`config.mk`:
```
export PLATFORM = asap7
export DESIGN_NAME = reg_fifo_param
export DESIGN_NICKNAME = d
export VERILOG_FILES = /design/src/rtl/reg_fifo_pkg.sv /design/src/rtl/reg_fifo_ctrl.sv /design/src/rtl/reg_fifo_param.sv
export SDC_FILE = /design/constraint.sdc
export NUM_CORES = 1
export LEC_CHECK = 0
export BUFFER_PORTS_ARGS = -buffer_cell BUFx4_ASAP7_75t_R
export CORE_MARGIN = 1
export CORE_UTILIZATION = 43
export CORNER = BC
export CTS_CLUSTER_SIZE = 30
export DETAILED_ROUTE_END_ITERATION = 10
export SYNTH_ARGS = -nofsm -noshare
export SYNTH_HDL_FRONTEND = slang
export SYNTH_SLANG_ARGS = --single-unit
```
`constraint.sdc`:
```
# times in ps, capacitances in fF
create_clock -name clockCore -period 700 [get_ports clockCore]
set_input_delay 0 -clock clockCore [delete_from_list [all_inputs] [get_ports clockCore]]
set_output_delay 0 -clock clockCore [all_outputs]
set_load 0.5 [all_outputs]
```
`src/rtl/reg_fifo_pkg.sv`:
```
// Shared definitions for the register-based FIFO.
//   FIFO_MODE_FWFT / FIFO_MODE_REG : values for the FWFT parameter
//   cntWidth()                     : width needed to hold an occupancy of 0..depth
package reg_fifo_pkg;

  localparam int FIFO_MODE_REG  = 0;
  localparam int FIFO_MODE_FWFT = 1;

  // Occupancy must reach DEPTH itself, hence one bit above the address width.
  function automatic int cntWidth(input int depth);
    return $clog2(depth) + 1;
  endfunction

endpackage

```
`src/rtl/reg_fifo_ctrl.sv`:
```
// Control path of the register FIFO: accept decisions, pointers, occupancy,
// status flags, sticky error flags and the high-water monitor.
// Ports:
//   clockCore, resetCore          : clock, synchronous active-high reset
//   flush, push, pop, errClear    : requests
//   almostFull/EmptyThreshold     : live occupancy thresholds
//   wrEn, wrAddr, rdAddr, popAcc  : storage control towards the top level
//   full, empty, almost*Flag      : status decoded from registered count
//   fifoDepth, highWater          : occupancy and its running maximum
//   overrun, underrun             : sticky error flags
module reg_fifo_ctrl
  import reg_fifo_pkg::*;
#(
  parameter  int DEPTH  = 8,
  localparam int CNT_W  = cntWidth(DEPTH),
  localparam int ADDR_W = $clog2(DEPTH)
) (
  input  logic              clockCore,
  input  logic              resetCore,
  input  logic              flush,
  input  logic              push,
  input  logic              pop,
  input  logic              errClear,
  input  logic [CNT_W-1:0]  almostFullThreshold,
  input  logic [CNT_W-1:0]  almostEmptyThreshold,
  output logic              wrEn,
  output logic [ADDR_W-1:0] wrAddr,
  output logic [ADDR_W-1:0] rdAddr,
  output logic              popAcc,
  output logic              full,
  output logic              empty,
  output logic              almostFullFlag,
  output logic              almostEmptyFlag,
  output logic [CNT_W-1:0]  fifoDepth,
  output logic [CNT_W-1:0]  highWater,
  output logic              overrun,
  output logic              underrun
);

  localparam logic [CNT_W-1:0] FULL_CNT = CNT_W'(DEPTH);

  logic [ADDR_W-1:0] rdPtr;
  logic [ADDR_W-1:0] wrPtr;
  logic [CNT_W-1:0]  count;
  logic [CNT_W-1:0]  countNext;
  logic [CNT_W-1:0]  hwBase;
  logic              pushAcc;
  logic              overrunSet;
  logic              underrunSet;

  assign empty           = (count == '0);
  assign full            = (count == FULL_CNT);
  assign almostFullFlag  = (count >= almostFullThreshold);
  assign almostEmptyFlag = (count <= almostEmptyThreshold);
  assign fifoDepth       = count;
  assign wrEn            = pushAcc;
  assign wrAddr          = wrPtr;
  assign rdAddr          = rdPtr;

  // Flush masks both requests, so it can neither move data nor raise errors.
  // A push into a full FIFO is still taken when a pop frees the slot.
  always_comb begin
    popAcc      = !flush && pop && !empty;
    pushAcc     = !flush && push && (!full || popAcc);
    overrunSet  = !flush && push && !pushAcc;
    underrunSet = !flush && pop && empty;
    countNext   = count;
    if (flush) begin
      countNext = '0;
    end else begin
      case ({pushAcc, popAcc})
        2'b10:   countNext = count + CNT_W'(1);
        2'b01:   countNext = count - CNT_W'(1);
        default: countNext = count;
      endcase
    end
    // errClear restarts the monitor from the post-edge occupancy.
    hwBase = errClear ? '0 : highWater;
  end

  always_ff @(posedge clockCore) begin
    if (resetCore) begin
      rdPtr     <= '0;
      wrPtr     <= '0;
      count     <= '0;
      highWater <= '0;
      overrun   <= 1'b0;
      underrun  <= 1'b0;
    end else begin
      if (flush) begin
        rdPtr <= '0;
        wrPtr <= '0;
      end else begin
        if (popAcc)  rdPtr <= rdPtr + ADDR_W'(1);
        if (pushAcc) wrPtr <= wrPtr + ADDR_W'(1);
      end
      count     <= countNext;
      highWater <= (countNext > hwBase) ? countNext : hwBase;
      // A new error in the clearing cycle survives the clear.
      overrun   <= overrunSet  | (overrun  & ~errClear);
      underrun  <= underrunSet | (underrun & ~errClear);
    end
  end

endmodule

```
`src/rtl/reg_fifo_param.sv`:
```
// Parametrised register-based synchronous FIFO.
// Holds the storage array and selects the output mode; all control lives in
// reg_fifo_ctrl.
// Ports:
//   clockCore, resetCore       : clock, synchronous active-high reset
//   flush, push, dataIn, pop   : requests and write data
//   dataOut, dataOutValid      : read data (FWFT head or registered pop result)
//   full, empty, almost*Flag   : status
//   almost*Threshold           : live thresholds, unsigned
//   fifoDepth, highWater       : occupancy and its maximum since reset/errClear
//   overrun, underrun, errClear: sticky errors and their clear
module reg_fifo_param
  import reg_fifo_pkg::*;
#(
  parameter  int DEPTH = 8,
  parameter  int WIDTH = 60,
  parameter  int FWFT  = FIFO_MODE_FWFT,
  localparam int CNT_W = cntWidth(DEPTH)
) (
  input  logic             clockCore,
  input  logic             resetCore,
  input  logic             flush,
  input  logic             push,
  input  logic [WIDTH-1:0] dataIn,
  input  logic             pop,
  output logic [WIDTH-1:0] dataOut,
  output logic             dataOutValid,
  output logic             full,
  output logic             empty,
  input  logic [CNT_W-1:0] almostFullThreshold,
  input  logic [CNT_W-1:0] almostEmptyThreshold,
  output logic             almostFullFlag,
  output logic             almostEmptyFlag,
  output logic [CNT_W-1:0] fifoDepth,
  output logic [CNT_W-1:0] highWater,
  output logic             overrun,
  output logic             underrun,
  input  logic             errClear
);

  localparam int ADDR_W = $clog2(DEPTH);

  logic [WIDTH-1:0]  mem [DEPTH];
  logic              wrEn;
  logic [ADDR_W-1:0] wrAddr;
  logic [ADDR_W-1:0] rdAddr;
  logic              popAcc;

  reg_fifo_ctrl #(
    .DEPTH(DEPTH)
  ) uCtrl (
    .clockCore            (clockCore),
    .resetCore            (resetCore),
    .flush                (flush),
    .push                 (push),
    .pop                  (pop),
    .errClear             (errClear),
    .almostFullThreshold  (almostFullThreshold),
    .almostEmptyThreshold (almostEmptyThreshold),
    .wrEn                 (wrEn),
    .wrAddr               (wrAddr),
    .rdAddr               (rdAddr),
    .popAcc               (popAcc),
    .full                 (full),
    .empty                (empty),
    .almostFullFlag       (almostFullFlag),
    .almostEmptyFlag      (almostEmptyFlag),
    .fifoDepth            (fifoDepth),
    .highWater            (highWater),
    .overrun              (overrun),
    .underrun             (underrun)
  );

  always_ff @(posedge clockCore) begin
    if (resetCore) begin
      for (int unsigned i = 0; i < DEPTH; i++) mem[i] <= '0;
    end else if (wrEn) begin
      mem[wrAddr] <= dataIn;
    end
  end

  generate
    if (FWFT == FIFO_MODE_FWFT) begin : genFwft
      // The head slot is presented directly; the pop strobe is not needed.
      logic unusedPopAcc;
      assign unusedPopAcc = popAcc;
      assign dataOut      = mem[rdAddr];
      assign dataOutValid = !empty;
    end else begin : genReg
      always_ff @(posedge clockCore) begin
        if (resetCore) begin
          dataOut      <= '0;
          dataOutValid <= 1'b0;
        end else begin
          // popAcc is already masked by flush, so a flush also drops valid.
          dataOutValid <= popAcc;
          if (popAcc) dataOut <= mem[rdAddr];
        end
      end
    end
  endgenerate

endmodule

```
==> results of run 1 <==
[state kept, by name (all words and copies together) (netlist names), named ones only]
signal	count
mem	480
uCtrl.fifoDepth	4
uCtrl.highWater	4
uCtrl.rdAddr	3
uCtrl.wrAddr	3
uCtrl.overrun	1
uCtrl.underrun	1
[cell type report]
type	count	area share (%)
multi-input combinational	1726	44.2
sequential	499	36.0
timing repair buffer	561	11.5
clock buffer	43	3.25
inverter	267	2.91
tap	266	1.92
clock inverter	9	0.249
[Yosys cell counts (3+ instances only)]
cell type / count / share of area, %
AND2x2: 8 / 0.19
AND3x1: 8 / 0.19
AO21x1: 125 / 3.0
BUFx12f: 21 / 1.5
BUFx2: 179 / 3.6
BUFx3: 56 / 1.4
BUFx4f: 7 / 0.23
BUFx6f: 4 / 0.16
DFFHQNx1: 499 / 40
INVx1: 265 / 3.2
MAJx2: 6 / 0.22
NAND2x1: 252 / 6.1
NAND3x1: 3 / 0.13
NOR2x1: 5 / 0.12
OA211x2: 242 / 7.8
OA21x2: 422 / 12
OAI21x1: 424 / 14
OR2x2: 67 / 1.6
OR3x1: 137 / 3.3
OR4x1: 6 / 0.17
OR5x1: 3 / 0.097
[layer usage]
layer	wire length, um	track usage, %
M7	0	0
M6	0	0
M5	126	1.23
M4	528	1.52
M3	3900	20.4
M2	3450	24.5
[critical path: stages, from the launching register on]
cell and delay (ps):
DFFHQNx3 101, INVx3 86, BUFx6f 53, OA211x2 51, OR3x1 22, OA21x2 15, BUFx4 19
[how the worst max path moves through the flow]
stage,startpoint,to,slack [ps],cells past startpoint
2_1_floorplan,uCtrl.fifoDepth[1],uCtrl.highWater[2],376,14
3_3_place_gp,uCtrl.fifoDepth[0],mem[5][48],312,8
3_5_place_dp,uCtrl.fifoDepth[0],mem[5][40],309,8
4_1_cts,flip-flop,dataOut[27],239,6
5_1_grt,flip-flop,dataOut[1],226,6
6_report,flip-flop,dataOut[29],231,6
[what timing repair did]
item                      4_1_cts  5_1_grt
hold buffers                  391        0
setup buffers                   0        0
hold endpoints to repair      499        0
[cell families after synthesis]
family	Yosys count	share of synthesized area (%)
DFF	499	40.4
xor gates and xnor gates	2	0.0890
adders and majority gates	7	0.275
AOI/OAI and AO/OA	1223	37.0
buffers and inverters	534	10.1
and+or+nand+nor	494	12.1
[stage by stage]
step	utilization [%]	cells	setup WS, ps	cell area [sq um]	hold slack [ps]
2_1_floorplan	-	2759	376	361	3.58
3_3_place_gp	43.8	2928	312	362	26.9
3_5_place_dp	43.8	2928	309	362	27.1
4_1_cts	48.9	3371	239	404	0.0264
5_1_grt	48.9	3371	226	404	1.71
6_report	48.9	3371	231	404	4.21
[power groups by stage]
| stage | clock (W) | combinational [W] | sequential [W] |
|---|---|---|---|
| floorplan | 0 | 0.0000982 | 0.00113 |
| global placement | 0 | 0.000151 | 0.00113 |
| detailed placement | 0 | 0.000151 | 0.00113 |
| CTS | 0.000968 | 0.000197 | 0.00110 |
| global route | 0.000997 | 0.000206 | 0.00110 |
| finish | 0.000959 | 0.000197 | 0.00110 |
==> metrics.txt, run 1 <==
status complete, no violations; Leak 286 nW; GRT overflow 0; total of max-cap violations 0; crit path max fanout 71; FFs w/ async S/R, synth 0%; crit path time final 469 ps; number of diodes 0; hpwl dp 4370 um; leading cell types in the layout, fill and taps excluded DFFHQNx1 (496), OAI21x1 (424), OA21x2 (422); Hold Path Class input port to flip-flop; switching part of the total 22.6%; commonest non-fill, non-tap cell in the layout DFFHQNx1; Core Region 827 sq um; via count 25700; final critical-path share of the clock period 66.9%; TNS Setup 0 ps; Power, Total 0.00225 W; number of buffers inserted by port buffering 148; Clock Latency Late Sink 77 ps; Gate power share 8.7%; routability cong. 0.549; Critical Path Start Type flip-flop; clock tree sinks 499; full die area 958 sq um; YS warnings 1; Via density 7.63; CP arrival 469 ps; hold endpoint mem[6][27]; GR Util All Layers 9.83%; syn avg cell area 0.131 sq um; Final Hold Fails 0; Die X 31.0 um; Multi-input gate area 179 sq um; Slew @ Worst Pin 247 ps; required time worst endpoint 700 ps; f_max 2.13 GHz; Pwr per Cell Area 5570 nW/um^2; vias in the first global route 24000; final wirelength 8000 um; largest net degree at the start of global routing 131; CTS Buf Count 28; Mapped Cells 2759; r2r startpoint uCtrl.fifoDepth[0]; Flop pwr share 48.7%; sequential fraction of the synthesis area 40.4%; Die Y 31.0 um; Sw Pwr 0.000510 W; CP endpoint kind primary output; Clock power frac 42.6%; Cell Area, Synth 361 sq um; Reg2Reg Capture Point mem[5][43]; htree depth 1; Root Driver BUFx8; Worst Min Path Start dataIn[27]; Initial Util 43.6%; Hold Crit Depth 6; Fillers 4170; WS Path Type flip-flop to primary output; Max Clock Skew 8.91 ps; Slew HR 22.9%; DRT Pass-1 Iters 4; Yosys reg bits 499; Max Buffers Root-to-Sink 3; Synth Flop Type DFFHQNx1; routed len/inst 2.37 um; RSZ-0062 raised after global routing no; DR iter-0 viols 509; remaining antenna violation count 0; synth unique cells 35; Internal 0.00174 W; final setup violation count 0; Worst R2R Path Depth 8; CTS tree built; fraction of layout cells with a size suffix above 1 44.5%; Syn-to-layout area delta 12.2%; syn nets 2834; Ports 149; sequential cell area 146 sq um; Pins Over Slew Limit 0; first-pass GRT wire length 12600 um; R2R Setup Slk 285 ps; Nets 3158; DRC viols 0; VDD IR-drop max 0.00277 V; Worst-path clk slew 14 ps; FP Rows 106
No activity file was read; power rests on OpenSTA's default activity.
==> inputs of run 2 (changes only) <==
==> constraint.sdc (replaced) <==
# times in ps, capacitances in fF
create_clock -name clockCore -period 400 [get_ports clockCore]
set_input_delay 0 -clock clockCore [delete_from_list [all_inputs] [get_ports clockCore]]
set_output_delay 0 -clock clockCore [all_outputs]
set_load 0.5 [all_outputs]
==> run 2 against run 1 <==
Setup slack lost 200 ps. Sequential share of layout area decreased by 0.36 points. Flip-flop and latch count stayed put. Hold slack improved by 1.4 ps. Utilization is 0.49 points higher. Register-to-register slack worse by 230 ps. Wire length is 0.34% higher. Clock power grew 68%. Die area unchanged. First-iteration DRC count grew 27%. Largest cell class unchanged.
==> metrics.txt, run 2 (synthesized netlist as in run 1, its figures left out) <==
Root Driver BUFx8 (unchanged); GR Util All Layers 9.89% (was 9.83%); fin util 49.4% (was 48.9%); CTS Buf Count 28 (unchanged); Pins Over Slew Limit 0 (unchanged); WS Path Type flip-flop to primary output (unchanged); first-pass GRT wire length 12600 um (about the same); f_max 2.73 GHz; FP Rows 106 (unchanged); Hold Path Class input port to flip-flop (unchanged); final wirelength 8030 um (was 8000 um); routability cong. 0.542 (was 0.549); crit path cell chain BUFx6f > OA211x2 > OR3x1 > OA21x2 > BUFx4 (was INVx3 > BUFx6f > OA211x2 > OR3x1 > OA21x2 > BUFx4); final setup violation count 0 (unchanged); number of flip-flops in the largest register 480 (unchanged); htree depth 1 (unchanged); Worst path top cell family by delay compound AO/OA/AOI/OAI gates (was buffers and inverters); Core Region 827 sq um (unchanged); Via density 7.61 (was 7.63); leading cell types in the layout, fill and taps excluded DFFHQNx1 (496), OAI21x1 (424), OA21x2 (422) (unchanged); CP arrival 367 ps (was 469 ps); final critical-path share of the clock period 91.6%; Slew HR 39.3% (was 22.9%); fraction of layout cells with a size suffix above 1 45.2% (was 44.5%); Ports 149 (unchanged); Final Hold Fails 0 (unchanged); largest net degree at the start of global routing 116 (was 131); commonest non-fill, non-tap cell in the layout DFFHQNx1 (unchanged); required time worst endpoint 400 ps (was 700 ps); clock tree sinks 499 (unchanged); Die Y 31.0 um (unchanged); Pwr per Cell Area 9490 nW/um^2 (was 5570 nW/um^2); VDD IR-drop max 0.00586 V (was 0.00277 V); remaining antenna violation count 0 (unchanged); GRT overflow 0 (unchanged); Critical Path Max Stage Delay 73 ps (was 101 ps); Die X 31.0 um (unchanged); full die area 958 sq um (unchanged); Final Non-Filler Cells 3412 (was 3371); Max Clock Skew 9.31 ps (was 8.91 ps); total of max-cap violations 0 (unchanged); Worst Path Buf+Inv 2 (was 3); hpwl dp 4700 um (was 4370 um); CP endpoint kind primary output (unchanged); vias in the first global route 24000 (about the same); status complete, no violations (unchanged); Syn-to-layout area delta 13.3% (was 12.2%); RSZ-0062 raised after global routing no (unchanged); slowest CP cell DFFHQNx3 (unchanged); Leak 293 nW (was 286 nW); placed insts 2970 (was 2928); crit path max fanout 115 (was 71); Clock Latency Late Sink 77 ps (about the same); TNS Setup 0 ps (unchanged); number of buffers inserted by port buffering 148 (unchanged); number of diodes 0 (unchanged); crit path time final 367 ps; CTS tree built (unchanged); Max Buffers Root-to-Sink 3 (unchanged); routed len/inst 2.35 um (was 2.37 um); Critical Path Start Type flip-flop (unchanged); Slew @ Worst Pin 194 ps (was 247 ps); Initial Util 43.6% (unchanged); Worst-path clk slew 15 ps (was 14 ps); Most flops, register mem (unchanged); DRC viols 0 (unchanged); via count 26000 (was 25700); Nets 3201 (was 3158); DRT Pass-1 Iters 3 (was 4); DR iter-0 viols 647 (was 509)
## run 2: worst paths after layout
| check | startpoint | to | slack [ps] | cells after the start |
|---|---|---|---|---|
| setup reg to reg | uCtrl.fifoDepth[1] | uCtrl.highWater[1] | 51 | 13 |
| setup / recovery | flip-flop | dataOut[44] | 33 | 5 |
| hold reg to reg | mem[3][51] | mem[3][51] | 46 | 2 |
| hold / removal | dataIn[31] | mem[3][31] | 6 | 6 |
## run 2: worst register-to-register path, delay by kind of cell, from the launching register on
kind	cells	stage delay (ps)
simple gates	7	175
buf+inv	1	15
compound gates	4	68
fa+ha+maj	1	21
flops	1	62
## run 2: where the power goes
group          switching (W)  internal, W
sequential         0.0000138      0.00190
clock               0.000709     0.000903
combinational       0.000158     0.000188
## run 2: repair_timing
item,CTS,global route
hold endpoints to repair,499,0
setup buffers,0,0
hold buffers,392,0
## run 2: routing by layer
layer,track usage (%),share of wire [%],wire length (um)
M4,1.51,7.4,593
M2,24.7,42,3390
M5,1.26,1.6,126
M3,20.4,49,3920
M6,0,0,0
M7,0,0,0
## run 2: cell type report
class	instances	area (sq um)
Multi-Input combinational cell	1726	179
Timing Repair Buffer	604	51.1
Sequential cell	499	146
Clock buffer	44	12.6
Clock inverter	6	1.04
Fill cell	4119	418
Tap cell	266	7.76
Inverter	267	11.8
## run 2: through the flow
stage	total power (W)	hold WS (ps)	setup WS [ps]	instance area, sq um
finish	0.00388	5.65	33.4	409
global route	0.00396	2.79	15.1	409
detailed placement	0.00225	26.9	66.5	366
CTS	0.00390	1.63	44.7	409
floorplan	0.00215	3.58	75.7	361
global placement	0.00225	26.8	69.6	366
==> inputs of run 3 (changes only) <==
--- a/config.mk
+++ b/config.mk
@@ -11,6 +11,7 @@
 export CORNER = BC
 export CTS_CLUSTER_SIZE = 30
 export DETAILED_ROUTE_END_ITERATION = 10
+export HOLD_SLACK_MARGIN = 12.0
 export SYNTH_ARGS = -nofsm -noshare
 export SYNTH_HDL_FRONTEND = slang
 export SYNTH_SLANG_ARGS = --single-unit
==> run 3 against run 2 <==
Wire length increased by 4.0%. Global-route usage increased by 0.42 points. Utilization increased by 1.0 points. Cell count increased by 3.5%. Total power increased by 0.75%. Cell area increased by 2.1%. Sequential share of layout area decreased by 0.74 points. Maximum frequency decreased by 2.9%. Hold slack improved by 10 ps. Non-clock buffer count increased by 119. Sequential power about the same. First-iteration DRC count increased by 1.7%. Critical path type unchanged. Largest cell class unchanged.
==> metrics.txt, run 3 (synthesized netlist as in run 1, its figures left out) <==
status complete, no violations (unchanged); Most flops, register mem (unchanged); CTS Buf Count 28 (unchanged); full die area 958 sq um (unchanged); GRT overflow 0 (unchanged); number of buffers inserted by port buffering 148 (unchanged); total of max-cap violations 0 (unchanged); RSZ-0062 raised after global routing no (unchanged); f_max 2.65 GHz (was 2.73 GHz); Pwr per Cell Area 9360 nW/um^2 (was 9490 nW/um^2); crit path time final 378 ps (was 367 ps); Nets 3320 (was 3201); commonest non-fill, non-tap cell in the layout BUFx2 (was DFFHQNx1); TNS Setup 0 ps (unchanged); routability cong. 0.542 (unchanged); leading cell types in the layout, fill and taps excluded BUFx2 (510), DFFHQNx1 (496), OAI21x1 (424) (was DFFHQNx1 (496), OAI21x1 (424), OA21x2 (422)); GR Util All Layers 10.3% (was 9.89%); Core Region 827 sq um (unchanged); Fillers 4122 (was 4119); Initial Util 43.6% (unchanged); CP endpoint kind primary output (unchanged); Max Clock Skew 9.11 ps (was 9.31 ps); switching part of the total 22.8% (was 22.7%); htree depth 1 (unchanged); Sw Pwr 0.000891 W (was 0.000881 W); Worst-path clk slew 14 ps (was 15 ps); Syn-to-layout area delta 15.7% (was 13.3%); Final Non-Filler Cells 3531 (was 3412); CTS tree built (unchanged); worst hold slack 15.8 ps (was 5.65 ps); Die Y 31.0 um (unchanged); Die X 31.0 um (unchanged); Slew @ Worst Pin 209 ps (was 194 ps); Pins Over Slew Limit 0 (unchanged); Final Hold Fails 0 (unchanged); Flop pwr share 49.1% (was 49.5%); placed insts 2970 (unchanged); first-pass GRT wire length 13100 um (was 12600 um); VDD IR-drop max 0.00585 V (was 0.00586 V); hpwl dp 4700 um (unchanged); via count 26600 (was 26000); Clock power frac 41.3% (was 41.6%); fraction of layout cells with a size suffix above 1 47.2% (was 45.2%); largest net degree at the start of global routing 116 (unchanged); final critical-path share of the clock period 94.4% (was 91.6%); final setup violation count 0 (unchanged); CTS Hold Buffers Added 511 (was 392); Clock Latency Late Sink 77 ps (about the same); postcts setup bufs 0 (unchanged); Slew HR 34.6% (was 39.3%); vias in the first global route 24600 (was 24000); Gate power share 9.6% (was 8.9%); Max Buffers Root-to-Sink 3 (unchanged); final wirelength 8350 um (was 8030 um); Hold Path Class input port to flip-flop (unchanged); Internal 0.00302 W (was 0.00300 W); number of diodes 0 (unchanged); routed len/inst 2.37 um (was 2.35 um); required time worst endpoint 400 ps (about the same); Ports 149 (unchanged); Root Driver BUFx8 (unchanged); FP Rows 106 (unchanged); CP arrival 378 ps (was 367 ps); DRC viols 0 (unchanged); clock tree sinks 499 (unchanged); DR iter-0 viols 658 (was 647); remaining antenna violation count 0 (unchanged); number of flip-flops in the largest register 480 (unchanged); WS Path Type flip-flop to primary output (unchanged); Via density 7.54 (was 7.61); DRT Pass-1 Iters 4 (was 3); Leak 298 nW (was 293 nW); crit path max fanout 115 (unchanged); Critical Path Start Type flip-flop (unchanged)
[run 3: cell count changes in the layout (fill, tap and decap cells not counted)]
cell	change
BUFx2	+119
[run 3: area by class of cell]
cell class	instances	area [sq um]	area share (%)
inverter	267	11.8	2.82
clock buffer	44	12.6	3.01
tap	266	7.76	1.86
multi-input combinational	1726	179	42.8
timing repair buffer	723	59.8	14.3
sequential	499	146	34.9
clock inverter	6	1.04	0.248
[run 3: worst max-delay path: stages (launching register included)]
cell      delay, ps
DFFHQNx3         74
BUFx6f           35
OA211x2          70
OR3x1            23
OA21x2           14
BUFx4            18
[run 3: power groups by stage]
| stage | registers [W] | logic (W) | clock network (W) |
|---|---|---|---|
| after floorplan | 0.00198 | 0.000172 | 0 |
| after global placement | 0.00198 | 0.000266 | 0 |
| after detailed placement | 0.00198 | 0.000267 | 0 |
| after CTS | 0.00192 | 0.000375 | 0.00163 |
| after global routing | 0.00192 | 0.000392 | 0.00168 |
| final | 0.00192 | 0.000376 | 0.00161 |
[run 3: worst paths after layout]
| check | from | end | slack, ps | cells after the start |
|---|---|---|---|---|
| setup / recovery | flip-flop | dataOut[46] | 22 | 5 |
| hold / removal | resetCore | mem[3][6] | 16 | 7 |
| setup reg to reg | uCtrl.fifoDepth[1] | mem[1][27] | 51 | 10 |
| hold reg to reg | mem[3][51] | mem[3][51] | 46 | 2 |
[run 3: per-stage QoR]
stage / util [%] / total power, W / setup slack, ps / cell area, sq um
finish: 50.5 / 0.00391 / 22.5 / 417
global route: 50.5 / 0.00399 / 14.9 / 417
CTS: 50.5 / 0.00393 / 44.7 / 417
detailed placement: 44.3 / 0.00225 / 66.5 / 366
global placement: 44.3 / 0.00225 / 69.6 / 366
floorplan: - / 0.00215 / 75.7 / 361
[run 3: routing by layer]
| layer | routed length, um | vias up | global-route usage [%] |
|---|---|---|---|
| M1 | - | 10400 | - |
| M2 | 3500 | 14900 | 25.7 |
| M3 | 4050 | 1195 | 21.1 |
| M4 | 678 | 122 | 1.87 |
| M5 | 129 | 0 | 1.28 |
| M6 | 0 | 0 | 0 |
| M7 | 0 | - | 0 |
